==> src/rtl/uart_tx.sv <==
// UART transmitter: start bit, N data bits LSB first, optional parity, M stop bits.
// Bit timing comes from a clock-enable divider in the clk domain; all outputs are registered.
module uart_tx #(
  parameter int unsigned N          = 8,
  parameter int unsigned M          = 1,
  parameter int unsigned PARITY_EN  = 0,
  parameter int unsigned PARITY_ODD = 0,
  parameter int unsigned BAUD_RATE  = 9600,
  parameter int unsigned CLK_FREQ   = 50000000
) (
  input  logic         clk,
  input  logic         reset,
  input  logic         tx_start,
  input  logic [N-1:0] data_in,
  output logic         tx,
  output logic         busy,
  output logic         tx_done
);

  localparam int unsigned Div  = CLK_FREQ / BAUD_RATE;
  localparam int unsigned CntW = (Div >= 2) ? $clog2(Div) : 1;
  localparam int unsigned BitW = $clog2(N + 1);

  localparam logic [CntW-1:0] CntMax  = CntW'(Div - 1);
  localparam logic [BitW-1:0] BitLast = BitW'(N - 1);
  localparam logic            StopLast = 1'(M - 1);
  localparam logic            ParOdd   = (PARITY_ODD != 0);
  localparam logic            ParEn    = (PARITY_EN != 0);

  if (Div < 2) begin : g_div_check
    $error("uart_tx: CLK_FREQ/BAUD_RATE must be at least 2");
  end
  if (N < 1 || N > 16) begin : g_n_check
    $error("uart_tx: N must be in 1..16");
  end
  if (M < 1 || M > 2) begin : g_m_check
    $error("uart_tx: M must be 1 or 2");
  end

  typedef enum logic [2:0] {
    StIdle,
    StStart,
    StData,
    StParity,
    StStop
  } state_e;

  state_e          state_q;
  logic [CntW-1:0] cnt_q;
  logic [BitW-1:0] bit_q;
  logic            stop_q;
  logic [N-1:0]    shift_q;
  logic            par_q;
  logic            tx_q;
  logic            busy_q;
  logic            done_q;
  logic            tick;

  // Bit boundary: the current bit has now been held for Div cycles.
  always_comb begin
    tick = (cnt_q == CntMax);
  end

  always_ff @(posedge clk or negedge reset) begin
    if (!reset) begin
      state_q <= StIdle;
      cnt_q   <= '0;
      bit_q   <= '0;
      stop_q  <= 1'b0;
      shift_q <= '0;
      par_q   <= 1'b0;
      tx_q    <= 1'b1;
      busy_q  <= 1'b0;
      done_q  <= 1'b0;
    end else begin
      done_q <= 1'b0;
      if (state_q != StIdle) begin
        cnt_q <= tick ? '0 : cnt_q + 1'b1;
      end
      case (state_q)
        StIdle: begin
          if (tx_start) begin
            shift_q <= data_in;
            par_q   <= (^data_in) ^ ParOdd;
            cnt_q   <= '0;
            bit_q   <= '0;
            stop_q  <= 1'b0;
            tx_q    <= 1'b0;
            busy_q  <= 1'b1;
            state_q <= StStart;
          end
        end
        StStart: begin
          if (tick) begin
            tx_q    <= shift_q[0];
            shift_q <= shift_q >> 1;
            state_q <= StData;
          end
        end
        StData: begin
          if (tick) begin
            if (bit_q == BitLast) begin
              if (ParEn) begin
                tx_q    <= par_q;
                state_q <= StParity;
              end else begin
                tx_q    <= 1'b1;
                state_q <= StStop;
              end
            end else begin
              bit_q   <= bit_q + 1'b1;
              tx_q    <= shift_q[0];
              shift_q <= shift_q >> 1;
            end
          end
        end
        StParity: begin
          if (tick) begin
            tx_q    <= 1'b1;
            state_q <= StStop;
          end
        end
        StStop: begin
          if (tick) begin
            if (stop_q == StopLast) begin
              busy_q  <= 1'b0;
              done_q  <= 1'b1;
              state_q <= StIdle;
            end else begin
              stop_q <= stop_q + 1'b1;
            end
          end
        end
        default: begin
          tx_q    <= 1'b1;
          busy_q  <= 1'b0;
          state_q <= StIdle;
        end
      endcase
    end
  end

  assign tx      = tx_q;
  assign busy    = busy_q;
  assign tx_done = done_q;

endmodule

==> config.mk <==
export PLATFORM = ihp-sg13g2
export DESIGN_NAME = uart_tx
export DESIGN_NICKNAME = d
export VERILOG_FILES = /design/src/rtl/uart_tx.sv
export SDC_FILE = /design/constraint.sdc
export NUM_CORES = 1
export LEC_CHECK = 0
export ABC_AREA = 1
export BUFFER_PORTS_ARGS = -buffer_cell sg13g2_buf_2
export CORE_ASPECT_RATIO = 0.9
export CORE_MARGIN = 25
export CORE_UTILIZATION = 59
export CTS_CLUSTER_DIAMETER = 80
export DETAILED_ROUTE_END_ITERATION = 8
export PLACE_DENSITY = 0.85
export SLEW_MARGIN = 20
export SYNTH_ARGS = -nofsm -noshare
export SYNTH_HDL_FRONTEND = slang
export SYNTH_SLANG_ARGS = --single-unit
export TNS_END_PERCENT = 20
==> constraint.sdc <==
create_clock -name clk -period 1.4 [get_ports clk]
set_input_delay 0.28 -clock clk [delete_from_list [all_inputs] [get_ports clk]]
set_output_delay 0.28 -clock clk [all_outputs]
set_load 0.01 [all_outputs]
Yosys cells after proc, flatten, opt, wreduce, memory -nomap -nowiden --
Cells that the tools add are included. Widths: inputs -> output; s select.
Word-level totals: logic and storage cells 76, register bits after elaboration 32, input port bits 11
Cells by class: multiplexer cells 37, bitwise operators 2, $add $sub $neg 3, reductions and logical operators 12, equal/unequal tests 14
Operators by type and width (count):
- $mux 13 | 4
- $mux 8 | 4
- $pmux 8 s3 | 1
- $mux 3 | 7
- $ne 2x2->1 const B | 8
- $pmux 3 s5 | 1
- $add 13x1->13 const B | 1
- $eq 13x13->1 const B | 1
- $mux 1 | 13
- $mux 4 | 3
- $reduce_and 5->1 | 2
- $pmux 4 s2 | 1
- $reduce_and 4->1 | 2
- $reduce_and 7->1 | 1
- $eq 3x2->1 const B | 2
- $reduce_bool 3->1 | 2
- $pmux 1 s5 | 1
- $add 4x1->4 const B | 1
- $eq 4x3->1 const B | 1
- $reduce_bool 2->1 | 2
- $eq 3x1->1 const B | 1
- $eq 3x3->1 const B | 1
- $logic_not 3->1 | 1
- $pmux 1 s3 | 1
- 5 further kinds | 6

Depth between registers and ports, before layout --
Gate-level depths: netlist (run 1).
depth after elaboration 5, mapped depth 11, mapped depth without buffers 10

Worst setup path after synthesis (run 1) --
OpenSTA, ideal clock, no wires.
kind reg-to-reg, start point register cnt_q[0], end point register shift_q[5], stages on the path, launching flop included 8, setup slack 0.280 ns, setup time 0.126 ns, period minus slack after synthesis 1.120 ns, arrival 0.994 ns, data required time 1.274 ns, path through dfrbpq_1 nand3_1 nor2_2 nand4_1 a21oi_2 buf_8 nand2_2 o21ai_1
On the way: cells in the longest elaborated chain, start to end 3, elaborated cells between the ends (all ways) 4, those cells by class eq/ne: 3; reduce/logical: 1
RTL lines:
- start, declared | RTL line 49 | logic [CntW-1:0] cnt_q;
- start signal, assigned | RTL line 78 | cnt_q <= tick ? '0 : cnt_q + 1'b1;
- $eq 13x13->1 * | RTL line 61 | tick = (cnt_q == CntMax);
- $ne 2x2->1 (no line)
- $reduce_and 5->1 (no line) *
- end signal, assigned | RTL line 83 | shift_q <= data_in;
- end signal, assigned | RTL line 96 | shift_q <= shift_q >> 1;
- end signal, assigned | RTL line 113 | shift_q <= shift_q >> 1;
- end, declared | RTL line 52 | logic [N-1:0] shift_q;
Every way passes the cells marked *; elsewhere a longest branch is shown, timed or not. A chain may end at the register's enable or synchronous reset.

Final worst setup path (run 1) --
start point register state_q[1], end point register tx_q (netlist: tx)
On the way: cells in the longest elaborated chain, start to end 3, elaborated cells between the ends (all ways) 12, those cells by class eq/ne: 8; mux: 1; bitwise: 1; reduce/logical: 2
RTL lines:
- start, declared | RTL line 48 | state_e state_q;
- start signal, assigned | RTL line 66 | state_q <= StIdle;
- start signal, assigned | RTL line 90 | state_q <= StStart;
- start signal, assigned | RTL line 97 | state_q <= StData;
- $eq 3x1->1, or another cell as far along | RTL line 80 | case (state_q)
- $ne 2x2->1 (no line) / $not 1->1 (equally long branches)
- $reduce_and 5->1 (no line)
- end signal, assigned | RTL line 95 | tx_q <= shift_q[0];
- end signal, assigned | RTL line 104 | tx_q <= par_q;
- end signal, assigned | RTL line 112 | tx_q <= shift_q[0];
- end, declared | RTL line 54 | logic tx_q;
Parallel ways exist; a longest one is shown, timed or not.

==> results.md, run 1 <==
* Min Hold Slack at 225 ps
* DR WL/cell at 19.3 um
* Crit path max fanout at 8
* Synth Net Count at between 200 and 250
* Worst slew margin at 0.886
* Filler cells at 259
* GR Overflow Total at 0
* Sequential area share after synthesis at 0.510
* Total power at between 3000 and 4000 uW
* Setup Viol. Count Final at 0
* Critical path's top delay family: simple AND/OR/NAND/NOR gates
* Fin area at roughly 3300 um2
* Area Growth Syn to Fin at 11.2%
* Synth Cell Area at 2980 um2
* Layout net count at 250
* CP dominant cell by count: nor2_1
* Mean Syn Cell Area at around 15 um2
* Critical Path Start: state_q[1]
* Hold path startpoint: data_in[7]
* Slew @ Worst Pin at 287 ps
* H-Tree Depth at 3
* R2r setup slk at between 150 and 200 ps
* Port bufs at 13
* Initial antenna violation count at 0
* FF+latch count, synth at 31
* Worst vdd ir at around 0.0066 V
* FP Rows at 17
* FF/Latch Area at between 1500 and 2000 um2
* RSZ-0062 raised after global routing: no
* R2R Path End: tx
* Worst skew pair latency at between 200 and 250 ps
* Layout cell share with drive strength beyond 1 at 0.151
* Final WL at ~4600 um
* Cell count along the critical path at 8
* Period minus WS final at 1240 ps
* Well-tap cell count at 0
* Routed Antenna Nets at 0
* WP buf/inv at 2
* Clock tree sinks at 31
* Number of vias per cell at 5.89
* CTS tree: built
* Reg clk slew, reported paths at roughly 40 ps
* CP required at ~1500 ps
* Setup_tns at 0 ps
* Synth unique cells at 25
* Max Cap Violations at 0
* Die width at ~120 um
* Initial DRC Count at a little under 90
* R2r startpoint: state_q[1]
* Crit path capture type: register
* Initial Util at 0.622
* Crit Path Category: reg -> reg
* Commonest non-fill, non-tap cell in the layout: o21ai_1
* GP Congestion at 0.478
* LEAKAGE at 0.102 uW
* Die Y-Extent at roughly 120 um
* CP max stage cell: dfrbpq_1
* Total CTS buffers at 9
* Reg2reg path depth at 8
* Multi-input gate area at 1240 um2
* Gr usage total at 0.0471
* Cells along the critical path: nor2_1, nand2_2, nor2_1, inv_2, buf_1, nand3_1, nand2_1, o21ai_1
* Worst Clk Skew at 2.51 ps
* Synthesis Warnings at 1
* Endpoints failing hold at 0
* First-pass GRT wire length at between 7000 and 8000 um
* Core area at approximately 4800 um2
* Status: finished, final reports clean
* Final Slew Violations at 0
* CTS Root Cell: buf_4
* Worst stage delay on the critical path at 200 ps
* Vias after detailed routing at about 1,400
* Ant diodes at 0
* Dpl cell area at 3170 um2
* # IOs at 14
* Vias in the first global route at between 1,000 and 1,500
* FMAX at roughly 800 MHz
* Most frequent cells in the layout: o21ai_1, nand2_1, inv_1
* Die Area at around 15,000 um2
* Post-CTS Hold Buffers at 0
* Drt drc at 0
* Data arrival, critical path at 1330 ps
* Fin crit share at 0.889
* Pre-antenna DRT Iters at 4
* DP Wirelength at roughly 3500 um
* Setup crit end: tx
* Startpoint Class: register
* Largest net degree at the start of global routing at 9
* Hold Crit Class: in -> reg
* Clock buffer depth at 2
* P per Cell Area at roughly 930 nW/um2
* Synth Instances at a little over 200
* Max-fanout violation count at 0
## state kept, by name, indices dropped and copies added, names as in the netlist
| signal | flops |
|---|---|
| shift_q | 8 |
| state_q | 3 |
| tx | 1 |
| busy | 1 |
| bit_q | 4 |
| cnt_q | 13 |
| tx_done | 1 |
## through the flow
stage | setup WS, ps | std cells | util
after floorplan | 280 | 205 | -
after detailed placement | 148 | 228 | 0.662
after global placement | 156 | 228 | 0.662
final | 155 | 238 | 0.692
after CTS | 134 | 238 | 0.691
after global routing | 4.49 | 238 | 0.692
## per-layer routing
layer,global-route usage,routed length [um],vias up
Metal4,0,109,0
Metal2,0.116,2430,611
Metal5,0,0,-
Metal3,0.0766,2060,20
Metal1,-,-,771
## cell families after synthesis
group	after synthesis	synth area share
compound gates	48	0.150
xor+xnor	1	0.00488
buf+inv	35	0.0732
flops	31	0.510
simple gates	90	0.262
## layout make-up
type,instances,share of cell area
Clock buffer,9,0.0395
Clock inverter,1,0.00165
Inverter,32,0.0532
Timing Repair Buffer,26,0.0702
Sequential cell,31,0.459
Multi-Input combinational cell,139,0.376
## cell usage after synthesis
master	instances	share of area
a21o_1	1	0.0043
nor2_2	2	0.0073
a21oi_2	1	0.0049
inv_1	31	0.057
dfrbpq_1	31	0.51
nand3_1	20	0.061
nor2b_2	1	0.0043
xor2_1	1	0.0049
nand2b_1	3	0.0091
nand2_1	33	0.080
buf_2	2	0.0061
o21ai_1	37	0.11
nand3b_1	2	0.0085
nor2b_1	2	0.0061
and2_1	2	0.0061
a21oi_1	8	0.024
nor4_1	2	0.0073
inv_2	1	0.0024
nand4_1	3	0.011
buf_8	1	0.0079
nor3_1	6	0.018
nor3_2	1	0.0055
nor2_1	9	0.022
nand2_2	4	0.015
a22oi_1	1	0.0036
## worst reg2reg max path, delay by kind of cell (launching register included)
kind / cells / stage delay [ps]
simple gates: 5 / 660
buf+inv: 2 / 210
flops: 1 / 200
compound gates: 1 / 40
## timing repair
item / 4_1_cts / 5_1_grt
setup buffers: 0 / 0
resized for setup: 0 / 1
endpoints found under the setup margin: 0 / 4
## worst min-delay path by stage
stage / endpoint / slack (ps) / cells past startpoint
after global placement: bit_q[3] / 260 / 2
after CTS: shift_q[7] / 220 / 3
after floorplan: bit_q[3] / 250 / 2
after detailed placement: bit_q[3] / 280 / 2
after global routing: shift_q[7] / 210 / 3
final: shift_q[7] / 230 / 3
## power breakdown
part / switching (uW) / internal, uW
registers: 89.5 / 1570
logic: 624 / 350
clock network: 203 / 236
total: 917 / 2160
(Power assumes the default switching activity.)
==> run 2: changes to the inputs <==
--- a/config.mk
+++ b/config.mk
@@ -13,6 +13,7 @@
 export CTS_CLUSTER_DIAMETER = 80
 export DETAILED_ROUTE_END_ITERATION = 8
 export PLACE_DENSITY = 0.85
+export RECOVER_POWER = 50
 export SLEW_MARGIN = 20
 export SYNTH_ARGS = -nofsm -noshare
 export SYNTH_HDL_FRONTEND = slang
==> run 2 against run 1 <==
Net effect: total power is 0.11% lower; via count is 0.50% lower; sequential share of layout area is 0.076 points higher; critical path depth is 2 higher; hold slack hardly changed; first-iteration DRC count is 4.6% lower.
==> results.md, run 2 (same netlist as run 1, synthesis figures left out) <==
* Status: finished, final reports clean
* Post-CTS Hold Buffers at 0
* Hold path startpoint: data_in[7]
* FMAX at 805 MHz
* Endpoints failing hold at 0
* # IOs at 14
* Port bufs at 13
* Period minus WS final at 1240 ps
* Slew @ Worst Pin at around 290 ps
* Die width at 125 um
* R2r startpoint: state_q[1]
* Layout cell share with drive strength beyond 1 at 0.139
* DP Wirelength at 3510 um
* Final WL at around 4600 um
* Worst stage delay on the critical path at roughly 200 ps
* GP Congestion at 0.478
* Pre-antenna DRT Iters at 4
* Data arrival, critical path at around 1300 ps
* Vias after detailed routing at between 1,000 and 1,500
* Vias in the first global route at around 1,400
* CP required at about 1500 ps
* Worst vdd ir at 0.00656 V
* CP max stage cell: dfrbpq_1
* First-pass GRT wire length at about 7900 um
* Ant diodes at 0
* Largest net degree at the start of global routing at 9
* Max-fanout violation count at 0
* R2r setup slk at around 160 ps
* CTS tree: built
* Clock tree sinks at 31
* Initial Util at 0.622
* Hold depth at 3
* Metal4 WL post-DR at between 100 and 150 um
* Critical path's top delay family: buffers and inverters
* Most frequent cells in the layout: o21ai_1, nand2_1, inv_1
* # resized after CTS at 0
* Largest registers: cnt_q x13, shift_q x8, bit_q x4
* H-Tree Depth at 3
* Worst slew margin at 0.886
* Commonest non-fill, non-tap cell in the layout: o21ai_1
* Clock share of power at 0.143
* Gr usage total at 0.0471
* Cells along the critical path: inv_1, nor2_1, nand2_1, inv_1, nor2_2, inv_1, a21oi_2, buf_8, nand3_1, o21ai_1
* Setup_tns at 0 ps
* Routed Antenna Nets at 0
* P_sw at just over 900 uW
* RSZ-0062 raised after global routing: no
* Die Y-Extent at between 100 and 150 um
* Metal2 WL at approximately 2400 um
* Max FFs per register at 13
* Net Sw Frac at 0.298
* Max Cap Violations at 0
* WP buf/inv at 4
* CTS Root Cell: buf_4
* Crit path max fanout at 8
* Reg clk slew, reported paths at 40 ps
* Layout net count at 250
* Number of vias per cell at between 5 and 6
* Most flops, register: cnt_q
* LEAKAGE at 0.103 uW
* Reg2reg path depth at 10
* Pre-CTS setup slack at about 150 ps
* Postcts setup bufs at 0
* Area Growth Syn to Fin at 11.0%
* Cell internal pwr at 2160 uW
* Final worst slack at 158 ps
* Crit path capture type: register
* Metal3 WL post-DR at 2040 um
* Part of the power in registers at 0.541
* P per Cell Area at 931 nW/um2
* Well-tap cell count at 0
* Clock buffer depth at 2
* Setup Viol. Count Final at 0
* Initial antenna violation count at 0
* GR Overflow Total at 0
* Combinational Power Share at 0.316
* R2R Path End: shift_q[7]
* Crit Path Category: reg -> reg
* Initial DRC Count at 83
* FP Rows at 17
* Total CTS buffers at 9
* Uppermost routed layer: Metal4
* Hold Crit Class: in -> reg
* Drt drc at 0
* Fin crit share at 0.887
* Startpoint Class: register
* FF/Latch Area at approximately 1500 um2
* Final Slew Violations at 0
* Filler cells at 260
* DR WL/cell at roughly 19 um
* Worst skew pair latency at about 220 ps
* Worst Clk Skew at ~2.3 ps
* Die Area at between 10,000 and 15,000 um2
* Core area at 4780 um2
* CP dominant cell by count: inv_1
* Worst Hold End: shift_q[7]
* Multi-input gate area at ~1200 um2
-- run 2: cell count changes in the layout (fill, tap and decap cells not counted) --
cell | previous run | this run
buf_2 | 15 | 12
buf_1 | 10 | 13
-- run 2: final cells by class --
cell class	instances	share of cell area
clock inverters	1	0.00165
repair buffers	26	0.0687
clock buffers	9	0.0396
flip-flops and latches	31	0.460
multi-input cells	139	0.377
inverters	32	0.0533
-- run 2: power by group through the flow --
| stage | Combinational, uW | Sequential, uW | Clock (uW) |
|---|---|---|---|
| 2_1_floorplan | 749 | 1650 | 0 |
| 3_3_place_gp | 942 | 1670 | 0 |
| 3_5_place_dp | 963 | 1680 | 0 |
| 4_1_cts | 970 | 1660 | 448 |
| 5_1_grt | 1100 | 1680 | 496 |
| 6_report | 972 | 1660 | 439 |
-- run 2: worst min-delay path, cell delays in order --
cell and delay (ps):
buf_2 60, nand3_1 40, o21ai_1 40
-- run 2: metal layers --
| metal | up-vias | global-route usage |
|---|---|---|
| Metal1 | 771 | - |
| Metal2 | 602 | 0.116 |
| Metal3 | 22 | 0.0766 |
| Metal4 | 0 | 0 |
| Metal5 | - | 0 |
-- run 2: worst max-delay path by stage --
stage | depth (start not counted) | endpoint | from | slack (ps)
6_report | 10 | shift_q[7] | state_q[1] | 160
5_1_grt | 7 | bit_q[0] | state_q[1] | 4
4_1_cts | 11 | shift_q[7] | state_q[1] | 130
3_5_place_dp | 11 | shift_q[7] | state_q[1] | 150
3_3_place_gp | 11 | shift_q[7] | state_q[1] | 160
2_1_floorplan | 7 | shift_q[5] | cnt_q[0] | 280
-- run 2: through the flow --
step	cell area [um2]	util	instances	power [uW]	hold slack, ps
2_1_floorplan	2980	-	205	2400	249
3_3_place_gp	3170	0.662	228	2610	263
3_5_place_dp	3170	0.662	228	2640	277
4_1_cts	3300	0.691	238	3080	220
5_1_grt	3300	0.691	238	3280	215
6_report	3300	0.691	238	3070	225
==> run 3: changes to the inputs <==
==> constraint.sdc (replaced) <==
create_clock -name clk -period 1.4 [get_ports clk]
set_input_delay 0.14 -clock clk [delete_from_list [all_inputs] [get_ports clk]]
set_output_delay 0.14 -clock clk [all_outputs]
set_load 0.01 [all_outputs]
==> run 3 against run 2 <==
Net effect: critical path depth unchanged; design area is 2.2% higher; die area unchanged; first-iteration DRC count fell by 7.2%; global-route usage about the same; flip-flop and latch count did not move; sequential power barely moved; clock power about the same; largest power group unchanged; non-clock buffer count is 10 higher; count of clock-buffer cells in the layout stayed put; register-to-register slack worse by 30 ps.
==> results.md, run 3 (same netlist as run 1, synthesis figures left out) <==
* Area Growth Syn to Fin at 13.4%
* # IOs at 14
* Initial Util at 0.622
* P per Cell Area at ~940 nW/um2
* Layout cell share with drive strength beyond 1 at 0.145
* Max Cap Violations at 0
* Endpoints failing hold at 0
* Worst Clk Skew at approximately 4.4 ps
* Fin crit share at 0.911
* Worst vdd ir at 0.00547 V
* Layout net count at between 200 and 300
* Largest registers: cnt_q x13, shift_q x8, bit_q x4
* Worst slew margin at 0.903
* Most frequent cells in the layout: o21ai_1, inv_1, nand2_1
* DR WL/cell at roughly 19 um
* Hold Crit Class: in -> reg
* Largest net degree at the start of global routing at 9
* Max-fanout violation count at 0
* Period minus WS final at about 1300 ps
* Clock tree sinks at 31
* Status: finished, final reports clean
* Core area at around 4800 um2
* Metal4 GRT Util at 0.00189
* Startpoint Class: register
* Final Slew Violations at 0
* Initial DRC Count at 77
* Post-layout util at 0.706
* Worst skew pair latency at approximately 220 ps
* Slew @ Worst Pin at 244 ps
* CTS tree: built
* Number of vias per cell at slightly below 6
* Pre-CTS setup slack at about 110 ps
* Crit path max fanout at 7
* Crit Path Category: reg -> reg
* Max FFs per register at 13
* Most used routing layer: Metal2
* Die Y-Extent at between 100 and 150 um
* RSZ-0062 raised after global routing: no
* Worst stage delay on the critical path at 210 ps
* GR Overflow Total at 0
* Die Area at 14,700 um2
* Metal3 Track Usage GR at 0.0797
* Setup Viol. Count Final at 0
* Cells along the critical path: inv_1, nor2_1, nand2_2, inv_1, nor2_2, buf_2, buf_1, o21ai_1, nand2_2, o21ai_1
* Drt drc at 0
* Vias after detailed routing at 1,432
* Routed Antenna Nets at 0
* Clock buffer depth at 2
* Reg clk slew, reported paths at ~40 ps
* Die width at between 100 and 150 um
* Most flops, register: cnt_q
* Final WL at about 4800 um
* Ant diodes at 0
* DP Wirelength at between 3000 and 4000 um
* GP Congestion at 0.481
* Vias in the first global route at approximately 1,400
* Setup_tns at 0 ps
* Initial antenna violation count at 0
* CP required at roughly 1500 ps
* FMAX at between 700 and 800 MHz
* Well-tap cell count at 0
* Metal2 usage at 0.112
* R2r setup slk at 120 ps
* Crit path capture type: register
* CTS Root Cell: buf_4
* CP max stage cell: dfrbpq_1
* Data arrival, critical path at about 1400 ps
* Gr usage total at 0.0474
* Post-CTS Hold Buffers at 0
* Total CTS buffers at 9
* Pre-antenna DRT Iters at 4
* Final worst slack at approximately 120 ps
* Commonest non-fill, non-tap cell in the layout: o21ai_1
* Port bufs at 13
* FP Rows at 17
* H-Tree Depth at 3
* Total power at 3160 uW
* First-pass GRT wire length at 7830 um
* LEAKAGE at 0.105 uW
-- run 3: layout make-up --
cell class                      instances  area [um2]
Sequential cell                        31        1520
Fill cell                             234        1410
Multi-Input combinational cell        139        1250
Timing Repair Buffer                   36         292
Inverter                               32         176
Clock buffer                            9         131
Clock inverter                          1        5.44
-- run 3: power by group --
part / internal, uW / switching [uW]
registers: 1570 / 87.2
logic: 394 / 666
clock network: 236 / 203
-- run 3: per-stage QoR --
step	cell area (um2)	hold slack, ps	cells
floorplan	2980	237	205
global placement	3160	264	229
detailed placement	3160	286	229
CTS	3290	93.7	239
global route	3370	92.9	248
finish	3370	97.5	248
-- run 3: path summary, 6_finish.rpt --
kind,start,end,depth (start not counted)
worst max-delay path,state_q[1],shift_q[5],10
worst min-delay path,data_in[7],shift_q[7],3
worst max register to register,state_q[1],shift_q[5],10
worst min register to register,tx,tx,2
max in group asynchronous,reset,bit_q[2],3
min in group asynchronous,reset,shift_q[7],1
-- run 3: critical path: cells and delay by family (launching register included) --
kind / cells / cell delay, ps
flops: 1 / 210
simple gates: 4 / 360
buf+inv: 4 / 410
compound gates: 2 / 180
-- run 3: timing repair --
| item | 4_1_cts | 5_1_grt |
|---|---|---|
| setup buffers | 0 | 9 |
| resized for setup | 0 | 4 |
| setup endpoints to repair | 0 | 8 |
-- run 3: layer usage --
layer / part of all wire / wire length [um] / vias up
Metal1: - / - / 794
Metal2: 0.51 / 2460 / 603
Metal4: 0.032 / 151 / 2
Metal5: 0.00063 / 3 / -
Metal3: 0.45 / 2160 / 33
